===== src/rtl/fft_pkg.sv =====
// Shared constants, FSM state codes and bit-reverse helper for the FFT sequencer.
// Optional load phase is enabled by defining FFTSEQ_BITREV_LOAD_EN.
package fft_pkg;

  localparam int LOG2N_DEF = 7;
  localparam int N_DEF     = 1 << LOG2N_DEF;
  localparam int NH_DEF    = N_DEF / 2;
  localparam int BF_STEPS  = 9;

  typedef logic [3:0] state_t;

  localparam logic [3:0] IDLE  = 4'd0;
  localparam logic [3:0] LD_RD = 4'd1;
  localparam logic [3:0] LD_WR = 4'd2;
  localparam logic [3:0] RDB   = 4'd3;
  localparam logic [3:0] MUL   = 4'd4;
  localparam logic [3:0] CADD  = 4'd5;
  localparam logic [3:0] RDA   = 4'd6;
  localparam logic [3:0] SUB   = 4'd7;
  localparam logic [3:0] WRB   = 4'd8;
  localparam logic [3:0] RDA2  = 4'd9;
  localparam logic [3:0] ADD   = 4'd10;
  localparam logic [3:0] WRA   = 4'd11;
  localparam logic [3:0] DONE  = 4'd12;

  function automatic logic [15:0] bitrev(
    input logic [15:0] v,
    input int          w
  );
    logic [15:0] r;
    r = '0;
    for (int i = 0; i < 16; i++) begin
      if (i < w) r[w-1-i] = v[i];
    end
    return r;
  endfunction

endpackage


===== src/rtl/fftseq_agu.sv =====
// Butterfly address generator: operand pair (a, b) and twiddle index k
// for stage s, butterfly bf of an in-place radix-2 DIT FFT.
module fftseq_agu
  import fft_pkg::*;
#(
  parameter int LOG2N = LOG2N_DEF
) (
  input  logic [2:0]       s,
  input  logic [LOG2N-2:0] bf,
  output logic [LOG2N-1:0] a,
  output logic [LOG2N-1:0] b,
  output logic [LOG2N-1:0] k
);

  logic [LOG2N-1:0] bfx;
  logic [LOG2N-1:0] h;
  logic [LOG2N-1:0] j;

  always_comb begin
    bfx = {1'b0, bf};
    h   = LOG2N'(1) << s;
    j   = bfx & (h - LOG2N'(1));
    a   = ((bfx >> s) << (int'(s) + 1)) | j;
    b   = a + h;
    k   = j << (LOG2N - 1 - int'(s));
  end

endmodule


===== src/rtl/fftseq.sv =====
// In-place radix-2 DIT FFT sequencer: FSM, stage/butterfly counters, registered controls.
// FFTSEQ_BITREV_LOAD_EN adds a bit-reversed sample load phase ahead of stage 0.
module fftseq
  import fft_pkg::*;
#(
  parameter int LOG2N = LOG2N_DEF
) (
  input  logic             clk,
  input  logic             reset,
  input  logic             fft_start,
  input  logic             fft_abort,
  output logic             fft_busy,
  output logic             fft_done,
  output logic [2:0]       stage,
  output logic [LOG2N-1:0] regfft_addr,
  output logic             regfft_wren,
  output logic             regfft_insel,
  output logic             regfft_clear,
  output logic [LOG2N-1:0] cfft_addr,
  output logic             cm_en,
  output logic             comadd_en,
  output logic             cm_shift,
  output logic             addsubfft_en,
  output logic             addsubfft_sel,
  output logic             addsubfft_shift,
  output logic [LOG2N-1:0] rd_addr,
  output logic             rd_en
);

  localparam int N  = 1 << LOG2N;
  localparam int NH = N / 2;
  localparam int BW = LOG2N - 1;

  state_t           st, nst;
  logic [2:0]       s, ns;
  logic [BW-1:0]    bf, nbf;
  logic [LOG2N-1:0] na, nb, nk;
  logic             last_bf, last_s, xf;

  logic             busy_d, done_d, wren_d, insel_d;
  logic             cm_d, cadd_d, shf_d, as_en_d, as_sel_d, as_shf_d;
  logic [LOG2N-1:0] addr_d, cfft_d;

`ifdef FFTSEQ_BITREV_LOAD_EN
  logic [LOG2N-1:0] n, nn;
  logic [15:0]      brv;
  logic             last_n;
  logic             rd_en_d;
  logic [LOG2N-1:0] rd_addr_d;

  assign last_n = (n == LOG2N'(N - 1));
  assign brv    = bitrev(16'(nn), LOG2N);
`endif

  assign last_bf = (bf == BW'(NH - 1));
  assign last_s  = (s == 3'(LOG2N - 1));

  always_comb begin
    nst = st;
    ns  = s;
    nbf = bf;
`ifdef FFTSEQ_BITREV_LOAD_EN
    nn  = n;
`endif
    unique case (st)
      IDLE: begin
        if (fft_start) begin
`ifdef FFTSEQ_BITREV_LOAD_EN
          nst = LD_RD;
          nn  = '0;
`else
          nst = RDB;
`endif
        end
      end
`ifdef FFTSEQ_BITREV_LOAD_EN
      LD_RD: nst = LD_WR;
      LD_WR: begin
        if (last_n) begin
          nst = RDB;
          nn  = '0;
        end else begin
          nst = LD_RD;
          nn  = n + LOG2N'(1);
        end
      end
`endif
      RDB:  nst = MUL;
      MUL:  nst = CADD;
      CADD: nst = RDA;
      RDA:  nst = SUB;
      SUB:  nst = WRB;
      WRB:  nst = RDA2;
      RDA2: nst = ADD;
      ADD:  nst = WRA;
      WRA: begin
        if (!last_bf) begin
          nbf = bf + BW'(1);
          nst = RDB;
        end else if (!last_s) begin
          nbf = '0;
          ns  = s + 3'd1;
          nst = RDB;
        end else begin
          nbf = '0;
          ns  = '0;
          nst = DONE;
        end
      end
      DONE:    nst = IDLE;
      default: nst = IDLE;
    endcase
    // abort overrides everything, including a same-cycle start
    if (fft_abort) begin
      nst = IDLE;
      ns  = '0;
      nbf = '0;
`ifdef FFTSEQ_BITREV_LOAD_EN
      nn  = '0;
`endif
    end
  end

  fftseq_agu #(
    .LOG2N(LOG2N)
  ) u_agu (
    .s (ns),
    .bf(nbf),
    .a (na),
    .b (nb),
    .k (nk)
  );

  // Outputs are decoded from next state so they register in step with it.
  always_comb begin
    xf       = nst inside {RDB, MUL, CADD, RDA, SUB, WRB, RDA2, ADD, WRA};
    busy_d   = (nst != IDLE) && (nst != DONE);
    done_d   = (nst == DONE);
    insel_d  = !(nst inside {IDLE, LD_RD, LD_WR});
    cfft_d   = xf ? nk : '0;
    addr_d   = '0;
    wren_d   = 1'b0;
    cm_d     = 1'b0;
    cadd_d   = 1'b0;
    shf_d    = 1'b0;
    as_en_d  = 1'b0;
    as_sel_d = 1'b0;
    as_shf_d = 1'b0;
`ifdef FFTSEQ_BITREV_LOAD_EN
    rd_en_d   = 1'b0;
    rd_addr_d = '0;
`endif
    unique case (nst)
`ifdef FFTSEQ_BITREV_LOAD_EN
      LD_RD: begin
        rd_en_d   = 1'b1;
        rd_addr_d = nn;
      end
      LD_WR: begin
        addr_d = brv[LOG2N-1:0];
        wren_d = 1'b1;
      end
`endif
      RDB:  addr_d = nb;
      MUL:  cm_d = 1'b1;
      CADD: begin
        cadd_d = 1'b1;
        shf_d  = 1'b1;
      end
      RDA:  addr_d = na;
      SUB: begin
        addr_d   = na;
        as_en_d  = 1'b1;
        as_sel_d = 1'b1;
        as_shf_d = 1'b1;
      end
      WRB: begin
        addr_d = nb;
        wren_d = 1'b1;
      end
      RDA2: addr_d = na;
      ADD: begin
        addr_d   = na;
        as_en_d  = 1'b1;
        as_shf_d = 1'b1;
      end
      WRA: begin
        addr_d = na;
        wren_d = 1'b1;
      end
      default: ;
    endcase
  end

  always_ff @(posedge clk or negedge reset) begin
    if (!reset) begin
      st              <= IDLE;
      s               <= '0;
      bf              <= '0;
      fft_busy        <= 1'b0;
      fft_done        <= 1'b0;
      stage           <= '0;
      regfft_addr     <= '0;
      regfft_wren     <= 1'b0;
      regfft_insel    <= 1'b0;
      cfft_addr       <= '0;
      cm_en           <= 1'b0;
      comadd_en       <= 1'b0;
      cm_shift        <= 1'b0;
      addsubfft_en    <= 1'b0;
      addsubfft_sel   <= 1'b0;
      addsubfft_shift <= 1'b0;
    end else begin
      st              <= nst;
      s               <= ns;
      bf              <= nbf;
      fft_busy        <= busy_d;
      fft_done        <= done_d;
      stage           <= ns;
      regfft_addr     <= addr_d;
      regfft_wren     <= wren_d;
      regfft_insel    <= insel_d;
      cfft_addr       <= cfft_d;
      cm_en           <= cm_d;
      comadd_en       <= cadd_d;
      cm_shift        <= shf_d;
      addsubfft_en    <= as_en_d;
      addsubfft_sel   <= as_sel_d;
      addsubfft_shift <= as_shf_d;
    end
  end

`ifdef FFTSEQ_BITREV_LOAD_EN
  always_ff @(posedge clk or negedge reset) begin
    if (!reset) begin
      n       <= '0;
      rd_en   <= 1'b0;
      rd_addr <= '0;
    end else begin
      n       <= nn;
      rd_en   <= rd_en_d;
      rd_addr <= rd_addr_d;
    end
  end
`else
  assign rd_en   = 1'b0;
  assign rd_addr = '0;
`endif

  // the imaginary clear on load is handled inside the datapath
  assign regfft_clear = 1'b0;

endmodule

===== config.mk =====
export PLATFORM = asap7
export DESIGN_NAME = fftseq
export DESIGN_NICKNAME = d
export VERILOG_FILES = /design/src/rtl/fft_pkg.sv /design/src/rtl/fftseq_agu.sv /design/src/rtl/fftseq.sv
export SDC_FILE = /design/constraint.sdc
export NUM_CORES = 1
export LEC_CHECK = 0
export ABC_AREA = 1
export BUFFER_PORTS_ARGS = -buffer_cell BUFx3_ASAP7_75t_R
export CAP_MARGIN = 20
export CORE_MARGIN = 1
export CORE_UTILIZATION = 64
export CORNER = WC
export DETAILED_ROUTE_END_ITERATION = 8
export PLACE_DENSITY = 0.93
export SYNTH_ARGS = -nofsm -noshare
export SYNTH_HDL_FRONTEND = slang
export SYNTH_SLANG_ARGS = --single-unit

===== constraint.sdc =====
# times in ps, capacitances in fF
create_clock -name clk -period 1365 [get_ports clk]
set_input_delay 204.75 -clock clk [delete_from_list [all_inputs] [get_ports clk]]
set_output_delay 204.75 -clock clk [all_outputs]
set_load 1 [all_outputs]

==> reports/qor.txt, run 1 <==
Total track usage: 0.0902
Via count: 2941
Leak: 557 nW
CTS clock-pin slew for the worst setup and hold paths: 50 ps
Int Pwr: 0.0000233 W
Post-cts resize count: 0
Initial core utilization: 0.655
Clock latency reported for the late side of the worst-skew pair: 79 ps
Syn Std Cell Area: 43.2 um^2
Layout area overhead: 9.85%
Crit path time final: 687 ps
Top FF cell, synth: DFFASRHQNx1
Std-Cell Rows: 30
XOR/XNOR share of the synthesized area: 0.0111
DRT Pass-1 Iters: 4
Die Ht: 10.2 um
Worst path most repeated cell: NOR2x1
Clk buf depth: 2
Worst path required time: 1420 ps
RSZ-0062 raised after global routing: no
Synth top area share: 0.298
Adder-cell area share of the yosys netlist: 0
Arrival time of the worst setup path: 742 ps
Crit-path max FO: 14
Cells along the critical path: INVx1, NAND2x1, NOR2x2, NAND2x1, OAI21x1, AOI21x1, NOR2x1, NOR2x1, AOI22x1, NOR2x1, AND3x2
ANT cells: 0
Largest net degree at the start of global routing: 35
Fin. max-slew vios: 0
Final wirelength: 729 um
Dpl hpwl: 595 um
Period utilization: 0.503
Library cells used by synthesis: 42
Clk sinks: 34
Routability Congestion: 0.609
Status: completed
Core ar.: 66.0 um^2
Clock power share: 0.438
Share of power burned in registers: 0.380
Critical Path End Type: flop
Peak Freq: 1460 MHz
Drt via density: 6.48
DRC: 0
Iteration-0 DRC count of the detailed router: 113
Die area: 104 um^2
Post-synth top area cell: DFFASRHQNx1
Setup TNS: 0 ps
Clock tree from TritonCTS: built
H-tree level count: 2
Final setup viols: 0
Final hold viol count: 0
Util after Layout: 0.719
Worst path max stage delay: 120 ps
Cell depth of the worst min-delay path: 1
Power Density: 764 nW/um^2
Switch share: 0.341
Number of synthesis warnings: 1
Worst R2R Path Depth: 11
Post-synthesis cell count: 341
Port Buf Inserts: 29
Total grt overflow: 0
Largest family of logic cells by synthesized area: simple AND/OR/NAND/NOR gates
Total CTS buffers: 5
Slowest CP cell: DFFASRHQNx1
Hold WC Path Type: flop to flop
Combinational share of power: 0.182
Post-route ant nets: 0
Max Cap Violations: 0
CTS root buffer: BUFx2
Syn avg cell area: 0.127 um^2
Simple-Gate Fraction of Synth Area: 0.331
Type of origin of the critical path: flop
Worst VDD drop: 344 uV
Post-CTS Setup Bufs: 0
Asr flop ratio synth: 1.00
Synth top area cells: DFFASRHQNx1 (30%), NOR2x1 (9.5%), OAI21x1 (9.2%)
Share of layout cells above drive strength 1: 0.226
# IOs: 40
Clk_skew: 9.51 ps
Post-synthesis compound-gate area fraction: 0.230
First-pass GRT wire length: 1190 um
#FFs+latches synth: 34
Sequential area share after synthesis: 0.298
P_sw: 0.0000124 W
Tightest Pin Transition: 202 ps
Slew HR: 0.368
Vias in the first global route: 2640
Final net count: 397
Die W: 10.2 um
CP Class: flop to flop
Cts hold-fix bufs: 0
Post-DR wirelength/cell: 1.61 um
==> layer usage <==
layer  routed length, um  track usage  vias up  share of wire
M3                   391        0.199      180           0.54
M1                     -            -     1128              -
M2                   235        0.188     1605           0.32
M4                    71       0.0188       28          0.097
M6                     0            0        0              0
M7                     0            0        -              0
M5                    30       0.0309        0          0.041
==> metrics by stage <==
step / hold WS (ps) / instances / instance area (um^2) / setup WS, ps / power [W]
after detailed placement: 123 / 446 / 46.6 / 610 / 0.0000208
after global placement: 121 / 446 / 46.6 / 620 / 0.0000207
after floorplan: 110 / 383 / 45.1 / 745 / 0.0000203
final: 121 / 454 / 47.5 / 678 / 0.0000363
after CTS: 122 / 454 / 47.5 / 686 / 0.0000363
after global routing: 127 / 454 / 47.5 / 653 / 0.0000374
==> synth_stat cells (3+ instances only) <==
library cell / number
AND2x2: 6
AND3x1: 11
AO21x1: 10
AOI21x1: 23
AOI22x1: 3
BUFx2: 14
BUFx6f: 8
DFFASRHQNx1: 34
INVx1: 44
INVx2: 7
NAND2x1: 33
NAND2x2: 8
NAND3x1: 10
NOR2x1: 47
NOR2x2: 9
NOR3x1: 5
OA21x2: 5
OAI21x1: 34
==> worst paths after layout <==
kind | startpoint | to | slack, ps
setup reg to reg | st[3]$_DFF_PN0_ | cfft_addr[1]$_DFF_PN0_ | 678
setup / recovery | st[3]$_DFF_PN0_ | cfft_addr[1]$_DFF_PN0_ | 678
hold / removal | bf[3]$_DFF_PN0_ | bf[3]$_DFF_PN0_ | 121
max in group asynchronous | reset | s[0]$_DFF_PN0_ | 1181
min in group asynchronous | reset | regfft_addr[5]$_DFF_PN0_ | 136
hold reg to reg | bf[3]$_DFF_PN0_ | bf[3]$_DFF_PN0_ | 121
==> cells in the final DEF (no fill, tap or decap), types with 2 or more instances in the layout <==
cell / n
NAND2x2: 8
INVx3: 3
OA21x2: 5
NOR3x1: 5
AND2x2: 6
NOR2x1: 47
DFFASRHQNx1: 34
TIEHIx1: 34
AOI22x1: 3
AO21x1: 10
INVx1: 44
INVx2: 7
NOR2x2: 9
NAND3x1: 10
AND2x6: 2
AND3x1: 11
BUFx10: 2
OAI21x1: 34
TIELOx1: 10
AOI21x1: 23
BUFx3: 29
OAI22x1: 2
XNOR2x2: 2
NAND2x1: 33
AO32x1: 2
BUFx2: 5
==> cell families after synthesis <==
logic type                count (synthesis)
xor gates and xnor gates                  3
other                                     2
AOI/OAI and AO/OA                        85
DFF                                      34
and+or+nand+nor                         135
buffers and inverters                    82
==> worst max-delay path: cells and delay by family (launching register included) <==
kind | cells | cell delay (ps)
buf+inv | 1 | 36
flops | 1 | 120
compound gates | 3 | 148
simple gates | 7 | 354
==> area by class of cell <==
cell class	count	area, um^2
clock buffers	7	0.773
clock inverters	1	0.0729
fillers	320	18.6
inverters	56	2.81
multi-input cells	223	24.7
flip-flops and latches	34	12.9
well taps	60	1.75
tie cells	44	1.92
repair buffers	29	2.54
==> power groups by stage <==
stage               clock network, W  registers [W]   logic (W)
finish                     0.0000159      0.0000138  0.00000659
CTS                        0.0000159      0.0000138  0.00000656
global placement                   0      0.0000142  0.00000646
detailed placement                 0      0.0000143  0.00000655
floorplan                          0      0.0000142  0.00000609
global route               0.0000167      0.0000138  0.00000696
==> flip-flops by register name, indices dropped and copies added (netlist names) <==
register and flops:
regfft_wren 1, fft_busy 1, addsubfft_sel 1, cm_shift 1, fft_done 1, regfft_addr 7
st 4, bf 6, regfft_insel 1, cfft_addr 6, addsubfft_shift 1, s 3
cm_en 1
(Power assumes the default switching activity.)
==> inputs of run 2 (changes only) <==
--- a/config.mk
+++ b/config.mk
@@ -9,10 +9,10 @@
 export BUFFER_PORTS_ARGS = -buffer_cell BUFx3_ASAP7_75t_R
 export CAP_MARGIN = 20
 export CORE_MARGIN = 1
-export CORE_UTILIZATION = 64
+export CORE_UTILIZATION = 54
 export CORNER = WC
 export DETAILED_ROUTE_END_ITERATION = 8
-export PLACE_DENSITY = 0.93
+export PLACE_DENSITY = 0.84
 export SYNTH_ARGS = -nofsm -noshare
 export SYNTH_HDL_FRONTEND = slang
 export SYNTH_SLANG_ARGS = --single-unit
==> constraint.sdc (replaced) <==
# times in ps, capacitances in fF
create_clock -name clk -period 610 [get_ports clk]
set_input_delay 91.5 -clock clk [delete_from_list [all_inputs] [get_ports clk]]
set_output_delay 91.5 -clock clk [all_outputs]
set_load 1 [all_outputs]
==> reports/qor.txt, run 2 (synthesis gave the netlist of run 1 again) <==
Status: completed (unchanged)
Final total power: 0.0000806 W (was 0.0000363 W)
Cts hold-fix bufs: 0 (unchanged)
ANT cells: 0 (unchanged)
Critical Path End Type: flop (unchanged)
Routability Congestion: 0.590 (was 0.609)
DRT Pass-1 Iters: 4 (unchanged)
Int Pwr: 0.0000519 W (was 0.0000233 W)
Most common library cell in the layout ignoring fill and taps: NOR2x1 (unchanged)
Die W: 10.9 um (was 10.2 um)
Total grt overflow: 0 (unchanged)
Worst VDD drop: 709 uV (was 344 uV)
Clock power share: 0.430 (was 0.438)
RSZ-0062 raised after global routing: yes (was no)
Period utilization: 0.988 (was 0.503)
Type of origin of the critical path: flop (unchanged)
DRC: 0 (unchanged)
Total CTS buffers: 5 (unchanged)
Fin. max-slew vios: 0 (unchanged)
CTS clock-pin slew for the worst setup and hold paths: 52 ps (was 50 ps)
CTS root buffer: BUFx2 (unchanged)
Core ar.: 77.0 um^2 (was 66.0 um^2)
Post-DR wirelength/cell: 1.63 um (was 1.61 um)
Clk_skew: 8.45 ps (was 9.51 ps)
Clock tree from TritonCTS: built (unchanged)
WHS: 24.9 ps (was 121 ps)
# IOs: 40 (unchanged)
Slew HR: 0.523 (was 0.368)
First-pass GRT wire length: 1280 um (was 1190 um)
Vias in the first global route: 2748 (was 2640)
Die Ht: 10.9 um (was 10.2 um)
Worst path required time: 661 ps (was 1420 ps)
Tightest Pin Transition: 153 ps (was 202 ps)
Std-Cell Rows: 32 (was 30)
Final std cells w/o fill: 490 (was 454)
Largest net degree at the start of global routing: 35 (unchanged)
P_sw: 0.0000281 W (was 0.0000124 W)
CP bufs+invs: 1 (unchanged)
Max FFs per register: 7 (unchanged)
H-tree level count: 2 (unchanged)
Hold WC Path Type: input pin to asynchronous set/reset pin (was flop to flop)
Post-route ant nets: 0 (unchanged)
Share of power burned in registers: 0.381 (was 0.380)
Total track usage: 0.0813 (was 0.0902)
Crit-path max FO: 9 (was 14)
Final wirelength: 798 um (was 729 um)
Slowest CP cell: DFFASRHQNx1 (unchanged)
Clock latency reported for the late side of the worst-skew pair: 78 ps (was 79 ps)
Drt via density: 6.19 (was 6.48)
Largest reg by FF count: regfft_addr (unchanged)
Share of layout cells above drive strength 1: 0.286 (was 0.226)
Clk buf depth: 2 (unchanged)
Final setup viols: 0 (unchanged)
Commonest cells after routing, fill and taps aside: NOR2x1 (47), INVx1 (44) (was NOR2x1 (47), INVx1 (44), OAI21x1 (34), DFFASRHQNx1 (34), TIEHIx1 (34))
Leak: 616 nW (was 557 nW)
Initial core utilization: 0.562 (was 0.655)
Iteration-0 DRC count of the detailed router: 66 (was 113)
Cells along the critical path: NOR2x2, NAND2x2, NOR2x2, NAND2x1, AOI21x1, OAI21x1, NAND2x1, AND2x6, INVx8, AND2x2, NOR2x1, AOI21x1 (was INVx1, NAND2x1, NOR2x2, NAND2x1, OAI21x1, AOI21x1, NOR2x1, NOR2x1, AOI22x1, NOR2x1, AND3x2)
Final hold viol count: 0 (unchanged)
Combinational share of power: 0.189 (was 0.182)
Family with the most delay on the worst path: simple AND/OR/NAND/NOR gates (unchanged)
Port Buf Inserts: 29 (unchanged)
Max Cap Violations: 0 (unchanged)
Via count: 3033 (was 2941)
Largest regs: regfft_addr x7, bf x6, cfft_addr x6 (unchanged)
Crit path time final: 602 ps (was 687 ps)
Die area: 120 um^2 (was 104 um^2)
Layout area overhead: 15.6% (was 9.85%)
Worst path max stage delay: 113 ps (was 120 ps)
Dpl hpwl: 650 um (was 595 um)
Arrival time of the worst setup path: 653 ps (was 742 ps)
Power Density: 1610 nW/um^2 (was 764 nW/um^2)
Clk sinks: 34 (unchanged)
Peak Freq: 1660 MHz (was 1460 MHz)
CP Class: flop to flop (unchanged)
Setup TNS: 0 ps (unchanged)
Final net count: 429 (was 397)
Switch share: 0.348 (was 0.341)
Dpl cells: 472 (was 446)
run 2: cell types whose count changed in the layout (fill, tap and decap cells not counted):
cell	previous run	this run
INVx4	1	2
BUFx2	5	34
AND3x1	11	10
BUFx3	29	32
INVx3	3	2
BUFx10	2	1
AND3x2	1	2
BUFx8	0	1
run 2: area by class of cell:
cell class | instances | area (um^2)
fillers | 396 | 27.0
multi-input cells | 223 | 24.7
flip-flops and latches | 34 | 12.9
repair buffers | 61 | 4.91
inverters | 56 | 2.81
tie cells | 44 | 1.92
well taps | 64 | 1.87
clock buffers | 7 | 0.744
clock inverters | 1 | 0.0875
run 2: metrics by stage:
stage,cell area (um^2),util,setup WS (ps)
3_3_place_gp,48.4,0.629,20.5
4_1_cts,49.2,0.639,3.23
3_5_place_dp,48.4,0.629,12.3
5_1_grt,50.0,0.649,-4.60
2_1_floorplan,45.1,-,41.3
6_report,50.0,0.649,7.57
run 2: worst reg2reg max path, stage delays in order (launching register included):
cell         delay (ps)
DFFASRHQNx1         113
NOR2x2               45
NAND2x2              43
NOR2x2               42
NAND2x1              39
AOI21x1              22
OAI21x1              62
NAND2x1              57
AND2x6               62
INVx8                22
AND2x2               35
NOR2x1               18
AOI21x1              18
run 2: power by group through the flow:
stage / Sequential [W] / Combinational [W] / Clock [W]
after floorplan: 0.0000318 / 0.0000130 / 0
after global placement: 0.0000317 / 0.0000145 / 0
after detailed placement: 0.0000318 / 0.0000147 / 0
after CTS: 0.0000307 / 0.0000147 / 0.0000350
after global routing: 0.0000307 / 0.0000161 / 0.0000365
final: 0.0000307 / 0.0000152 / 0.0000347
run 2: routing by layer:
layer / wire, um / track usage / vias to the layer above
M4: 76 / 0.0126 / 23
M2: 272 / 0.178 / 1639
M1: - / - / 1192
M5: 19 / 0.0207 / 0
M6: 0 / 0 / 0
M3: 429 / 0.180 / 179
M7: 0 / 0 / -
run 2: worst paths after layout:
path | from | end | slack [ps] | depth (start not counted)
worst max-delay path | bf[2]$_DFF_PN0_ | cfft_addr[5]$_DFF_PN0_ | 8 | 12
worst min-delay path | reset | cfft_addr[2]$_DFF_PN0_ | 25 | 1
worst max register to register | bf[2]$_DFF_PN0_ | cfft_addr[5]$_DFF_PN0_ | 8 | 12
worst min register to register | bf[3]$_DFF_PN0_ | bf[3]$_DFF_PN0_ | 121 | 1
max in group asynchronous | reset | s[2]$_DFF_PN0_ | 539 | 1
min in group clk | fft_abort | s[1]$_DFF_PN0_ | 50 | 2
run 2: what timing repair did:
| action | 4_1_cts | 5_1_grt |
|---|---|---|
| setup buffers | 0 | 10 |
| endpoints found under the setup margin | 0 | 9 |
| resized for setup | 0 | 1 |
==> inputs of run 3 (changes only) <==
--- a/config.mk
+++ b/config.mk
@@ -5,14 +5,14 @@
 export SDC_FILE = /design/constraint.sdc
 export NUM_CORES = 1
 export LEC_CHECK = 0
-export ABC_AREA = 1
 export BUFFER_PORTS_ARGS = -buffer_cell BUFx3_ASAP7_75t_R
 export CAP_MARGIN = 20
 export CORE_MARGIN = 1
-export CORE_UTILIZATION = 54
+export CORE_UTILIZATION = 52
 export CORNER = WC
 export DETAILED_ROUTE_END_ITERATION = 8
-export PLACE_DENSITY = 0.84
+export GPL_ROUTABILITY_DRIVEN = 0
+export PLACE_DENSITY = 0.83
 export SYNTH_ARGS = -nofsm -noshare
 export SYNTH_HDL_FRONTEND = slang
 export SYNTH_SLANG_ARGS = --single-unit
==> reports/qor.txt, run 3 <==
Status: finished with violations (was completed)
Violated checks: negative setup slack
Drt via density: 6.47 (was 6.19)
Dpl hpwl: 484 um (was 650 um)
M4 routed WL: 103 um (was 76 um)
Clk sinks: 34 (unchanged)
Final net count: 338 (was 429)
First-pass GRT wire length: 991 um (was 1280 um)
Clock tree from TritonCTS: built (unchanged)
Critical Path End Type: flop (unchanged)
#FFs+latches synth: 34 (unchanged)
Max Cap Violations: 0 (unchanged)
Total grt overflow: 0 (unchanged)
Final wirelength: 624 um (was 798 um)
Total CTS buffers: 5 (unchanged)
Worst path max stage delay: 106 ps (was 113 ps)
Commonest cells after routing, fill and taps aside: BUFx2 (35), INVx1 (34), DFFASRHQNx1 (34), TIEHIx1 (34), BUFx3 (34) (was NOR2x1 (47), INVx1 (44))
Initial core utilization: 0.533 (was 0.562)
Setup WS post-layout: -6.14 ps (was 7.57 ps)
Type of origin of the critical path: flop (unchanged)
Clock power share: 0.404 (was 0.430)
Layout area overhead: 20.1% (was 15.6%)
Tightest Pin Transition: 149 ps (was 153 ps)
Crit-path max FO: 7 (was 9)
Post-synth top area cell: DFFASRHQNx1 (unchanged)
Final setup viols: 5 (was 0)
Crit path time final: 616 ps (was 602 ps)
Largest net degree at the start of global routing: 35 (unchanged)
DRT Pass-1 Iters: 3 (was 4)
Dpl cells: 369 (was 472)
CTS clock-pin slew for the worst setup and hold paths: 57 ps (was 52 ps)
Top FF cell, synth: DFFASRHQNx1 (unchanged)
Total track usage: 0.0773 (was 0.0813)
CTS root buffer: BUFx2 (unchanged)
Syn Std Cell Area: 33.2 um^2 (was 43.2 um^2)
Die area: 99.7 um^2 (was 120 um^2)
Syn avg cell area: 0.132 um^2 (was 0.127 um^2)
Max FFs per register: 7 (unchanged)
Clk buf depth: 2 (unchanged)
DRT M2 WL: 189 um (was 272 um)
Core ar.: 62.2 um^2 (was 77.0 um^2)
Int Pwr: 0.0000422 W (was 0.0000519 W)
Via count: 2542 (was 3033)
Final hold viol count: 0 (unchanged)
Die Ht: 9.98 um (was 10.9 um)
Slowest CP cell: DFFASRHQNx1 (unchanged)
Number of synthesis warnings: 1 (unchanged)
Synth top area cells: DFFASRHQNx1 (39%), BUFx2 (5.7%), OA21x2 (4.6%) (was DFFASRHQNx1 (30%), NOR2x1 (9.5%), OAI21x1 (9.2%))
Combinational share of power: 0.165 (was 0.189)
Most common library cell in the layout ignoring fill and taps: BUFx2 (was NOR2x1)
DRC: 0 (unchanged)
Iteration-0 DRC count of the detailed router: 21 (was 66)
Sequential area share after synthesis: 0.389 (was 0.298)
Highest metal used: M5 (unchanged)
Arrival time of the worst setup path: 693 ps (was 653 ps)
Largest regs: regfft_addr x7, bf x6, cfft_addr x6 (unchanged)
Share of power burned in registers: 0.431 (was 0.381)
Library cells used by synthesis: 41 (was 42)
Synth top area share: 0.389 (was 0.298)
Port Buf Inserts: 29 (unchanged)
Largest reg by FF count: regfft_addr (unchanged)
Clk_skew: 8.54 ps (was 8.45 ps)
Asr flop ratio synth: 1.00 (unchanged)
Share of layout cells above drive strength 1: 0.421 (was 0.286)
Switch share: 0.386 (was 0.348)
Post-DR wirelength/cell: 1.59 um (was 1.63 um)
Vias in the first global route: 2190 (was 2748)
Fin. max-slew vios: 0 (unchanged)
Worst VDD drop: 588 uV (was 709 uV)
Synth top cells by count: DFFASRHQNx1 (34), INVx1 (34), BUFx2 (26) (was NOR2x1 (47), INVx1 (44), DFFASRHQNx1 (34), OAI21x1 (34), NAND2x1 (33))
Std-Cell Rows: 29 (was 32)
Worst path required time: 687 ps (was 661 ps)
Cts hold-fix bufs: 0 (unchanged)
Post-synthesis cell count: 252 (was 341)
# IOs: 40 (unchanged)
Leak: 525 nW (was 616 nW)
Peak Freq: 1620 MHz (was 1660 MHz)
Final std cells w/o fill: 393 (was 490)
# fillers: 311 (was 396)
Dpl ws: 6.39 ps (was 12.3 ps)
P_sw: 0.0000269 W (was 0.0000281 W)
Post-route ant nets: 0 (unchanged)
Cells along the critical path: OR4x1, OR5x1, BUFx3, AOI211x1, OA21x2, INVx4, OA211x2, OR3x1, AO32x1, AO22x2 (was NOR2x2, NAND2x2, NOR2x2, NAND2x1, AOI21x1, OAI21x1, NAND2x1, AND2x6, INVx8, AND2x2, NOR2x1, AOI21x1)
ANT cells: 0 (unchanged)
RSZ-0062 raised after global routing: yes (unchanged)
Clock latency reported for the late side of the worst-skew pair: 81 ps (was 78 ps)
Hold WC Path Type: input pin to asynchronous set/reset pin (unchanged)
H-tree level count: 2 (unchanged)
Period utilization: 1.01 (was 0.988)
Power Density: 1750 nW/um^2 (was 1610 nW/um^2)
M3 wire len: 310 um (was 429 um)
Die W: 9.98 um (was 10.9 um)
CP Class: flop to flop (unchanged)
Slew HR: 0.534 (was 0.523)
## run 3: changes by cell type in the layout (fill, tap and decap cells not counted), sizes merged, moves of 9 or more
cell / delta
OAI21: -30
INV: -16
AO32: +9
NAND3: -11
AND2: +11
NAND2: -34
NOR2: -51
AOI21: -20
OA21: +10
## run 3: path summary, 6_finish.rpt
check                           startpoint                  endpoint  slack [ps]  depth (start not counted)
hold reg to reg             s[2]$_DFF_PN0_        fft_done$_DFF_PN0_         140                          2
setup / recovery           bf[3]$_DFF_PN0_  regfft_addr[6]$_DFF_PN0_          -6                         10
setup reg to reg           bf[3]$_DFF_PN0_  regfft_addr[6]$_DFF_PN0_          -6                         10
max in group asynchronous            reset  regfft_addr[2]$_DFF_PN0_         545                          1
min in group clk                 fft_abort           st[1]$_DFF_PN0_          44                          2
hold / removal                       reset           bf[1]$_DFF_PN0_          20                          1
## run 3: per-stage QoR
step	util	hold WS (ps)	TNS, ps	total power [W]	area, um^2
after floorplan	-	63.3	-16.2	0.0000405	35.0
after global placement	0.611	121	0	0.0000423	38.0
after detailed placement	0.611	123	0	0.0000424	38.0
after CTS	0.622	21.7	-0.00877	0.0000698	38.7
after global routing	0.641	19.5	-96.3	0.0000720	39.8
final	0.641	20.3	-19.7	0.0000696	39.8
## run 3: kinds of logic after synthesis
kind of cell,synth area share
AOI/OAI and AO/OA,0.193
xor gates and xnor gates,0.0387
and+or+nand+nor,0.241
buffers and inverters,0.135
other,0.00264
DFF,0.389
## run 3: final cells by class
class,instances,area [um^2],area share
timing repair inverter,1,0.0875,0.00220
tie,44,1.92,0.0483
inverter,37,1.75,0.0439
tap,58,1.69,0.0425
timing repair buffer,64,5.16,0.130
sequential,34,12.9,0.324
clock inverter,3,0.248,0.00622
clock buffer,5,0.365,0.00915
multi-input combinational,147,15.7,0.394
## run 3: critical path: cells and delay by family (launching register included)
family / cells / cell delay, ps
AOI/OAI and AO/OA: 5 / 222
and+or+nand+nor: 3 / 218
DFF: 1 / 106
buffers and inverters: 2 / 64
## run 3: timing repair
item,in CTS,in global routing
gates resized for setup,1,2
endpoints found under the setup margin,3,8
pin swaps,3,7
cloned,0,1
setup buffers,1,14
## run 3: per-layer routing
metal  vias to the layer above  global-route usage
M1                         976                   -
M2                        1328               0.168
M3                         214               0.156
M4                          24              0.0267
M5                           0              0.0270
M6                           0                   0
M7                           -                   0
## run 3: power groups by stage
| stage | Clock [W] | Combinational [W] | Sequential [W] |
|---|---|---|---|
| after global placement | 0 | 0.0000112 | 0.0000310 |
| final | 0.0000281 | 0.0000115 | 0.0000300 |
| after global routing | 0.0000297 | 0.0000122 | 0.0000301 |
| after CTS | 0.0000284 | 0.0000114 | 0.0000300 |
| after floorplan | 0 | 0.00000913 | 0.0000314 |
| after detailed placement | 0 | 0.0000113 | 0.0000310 |
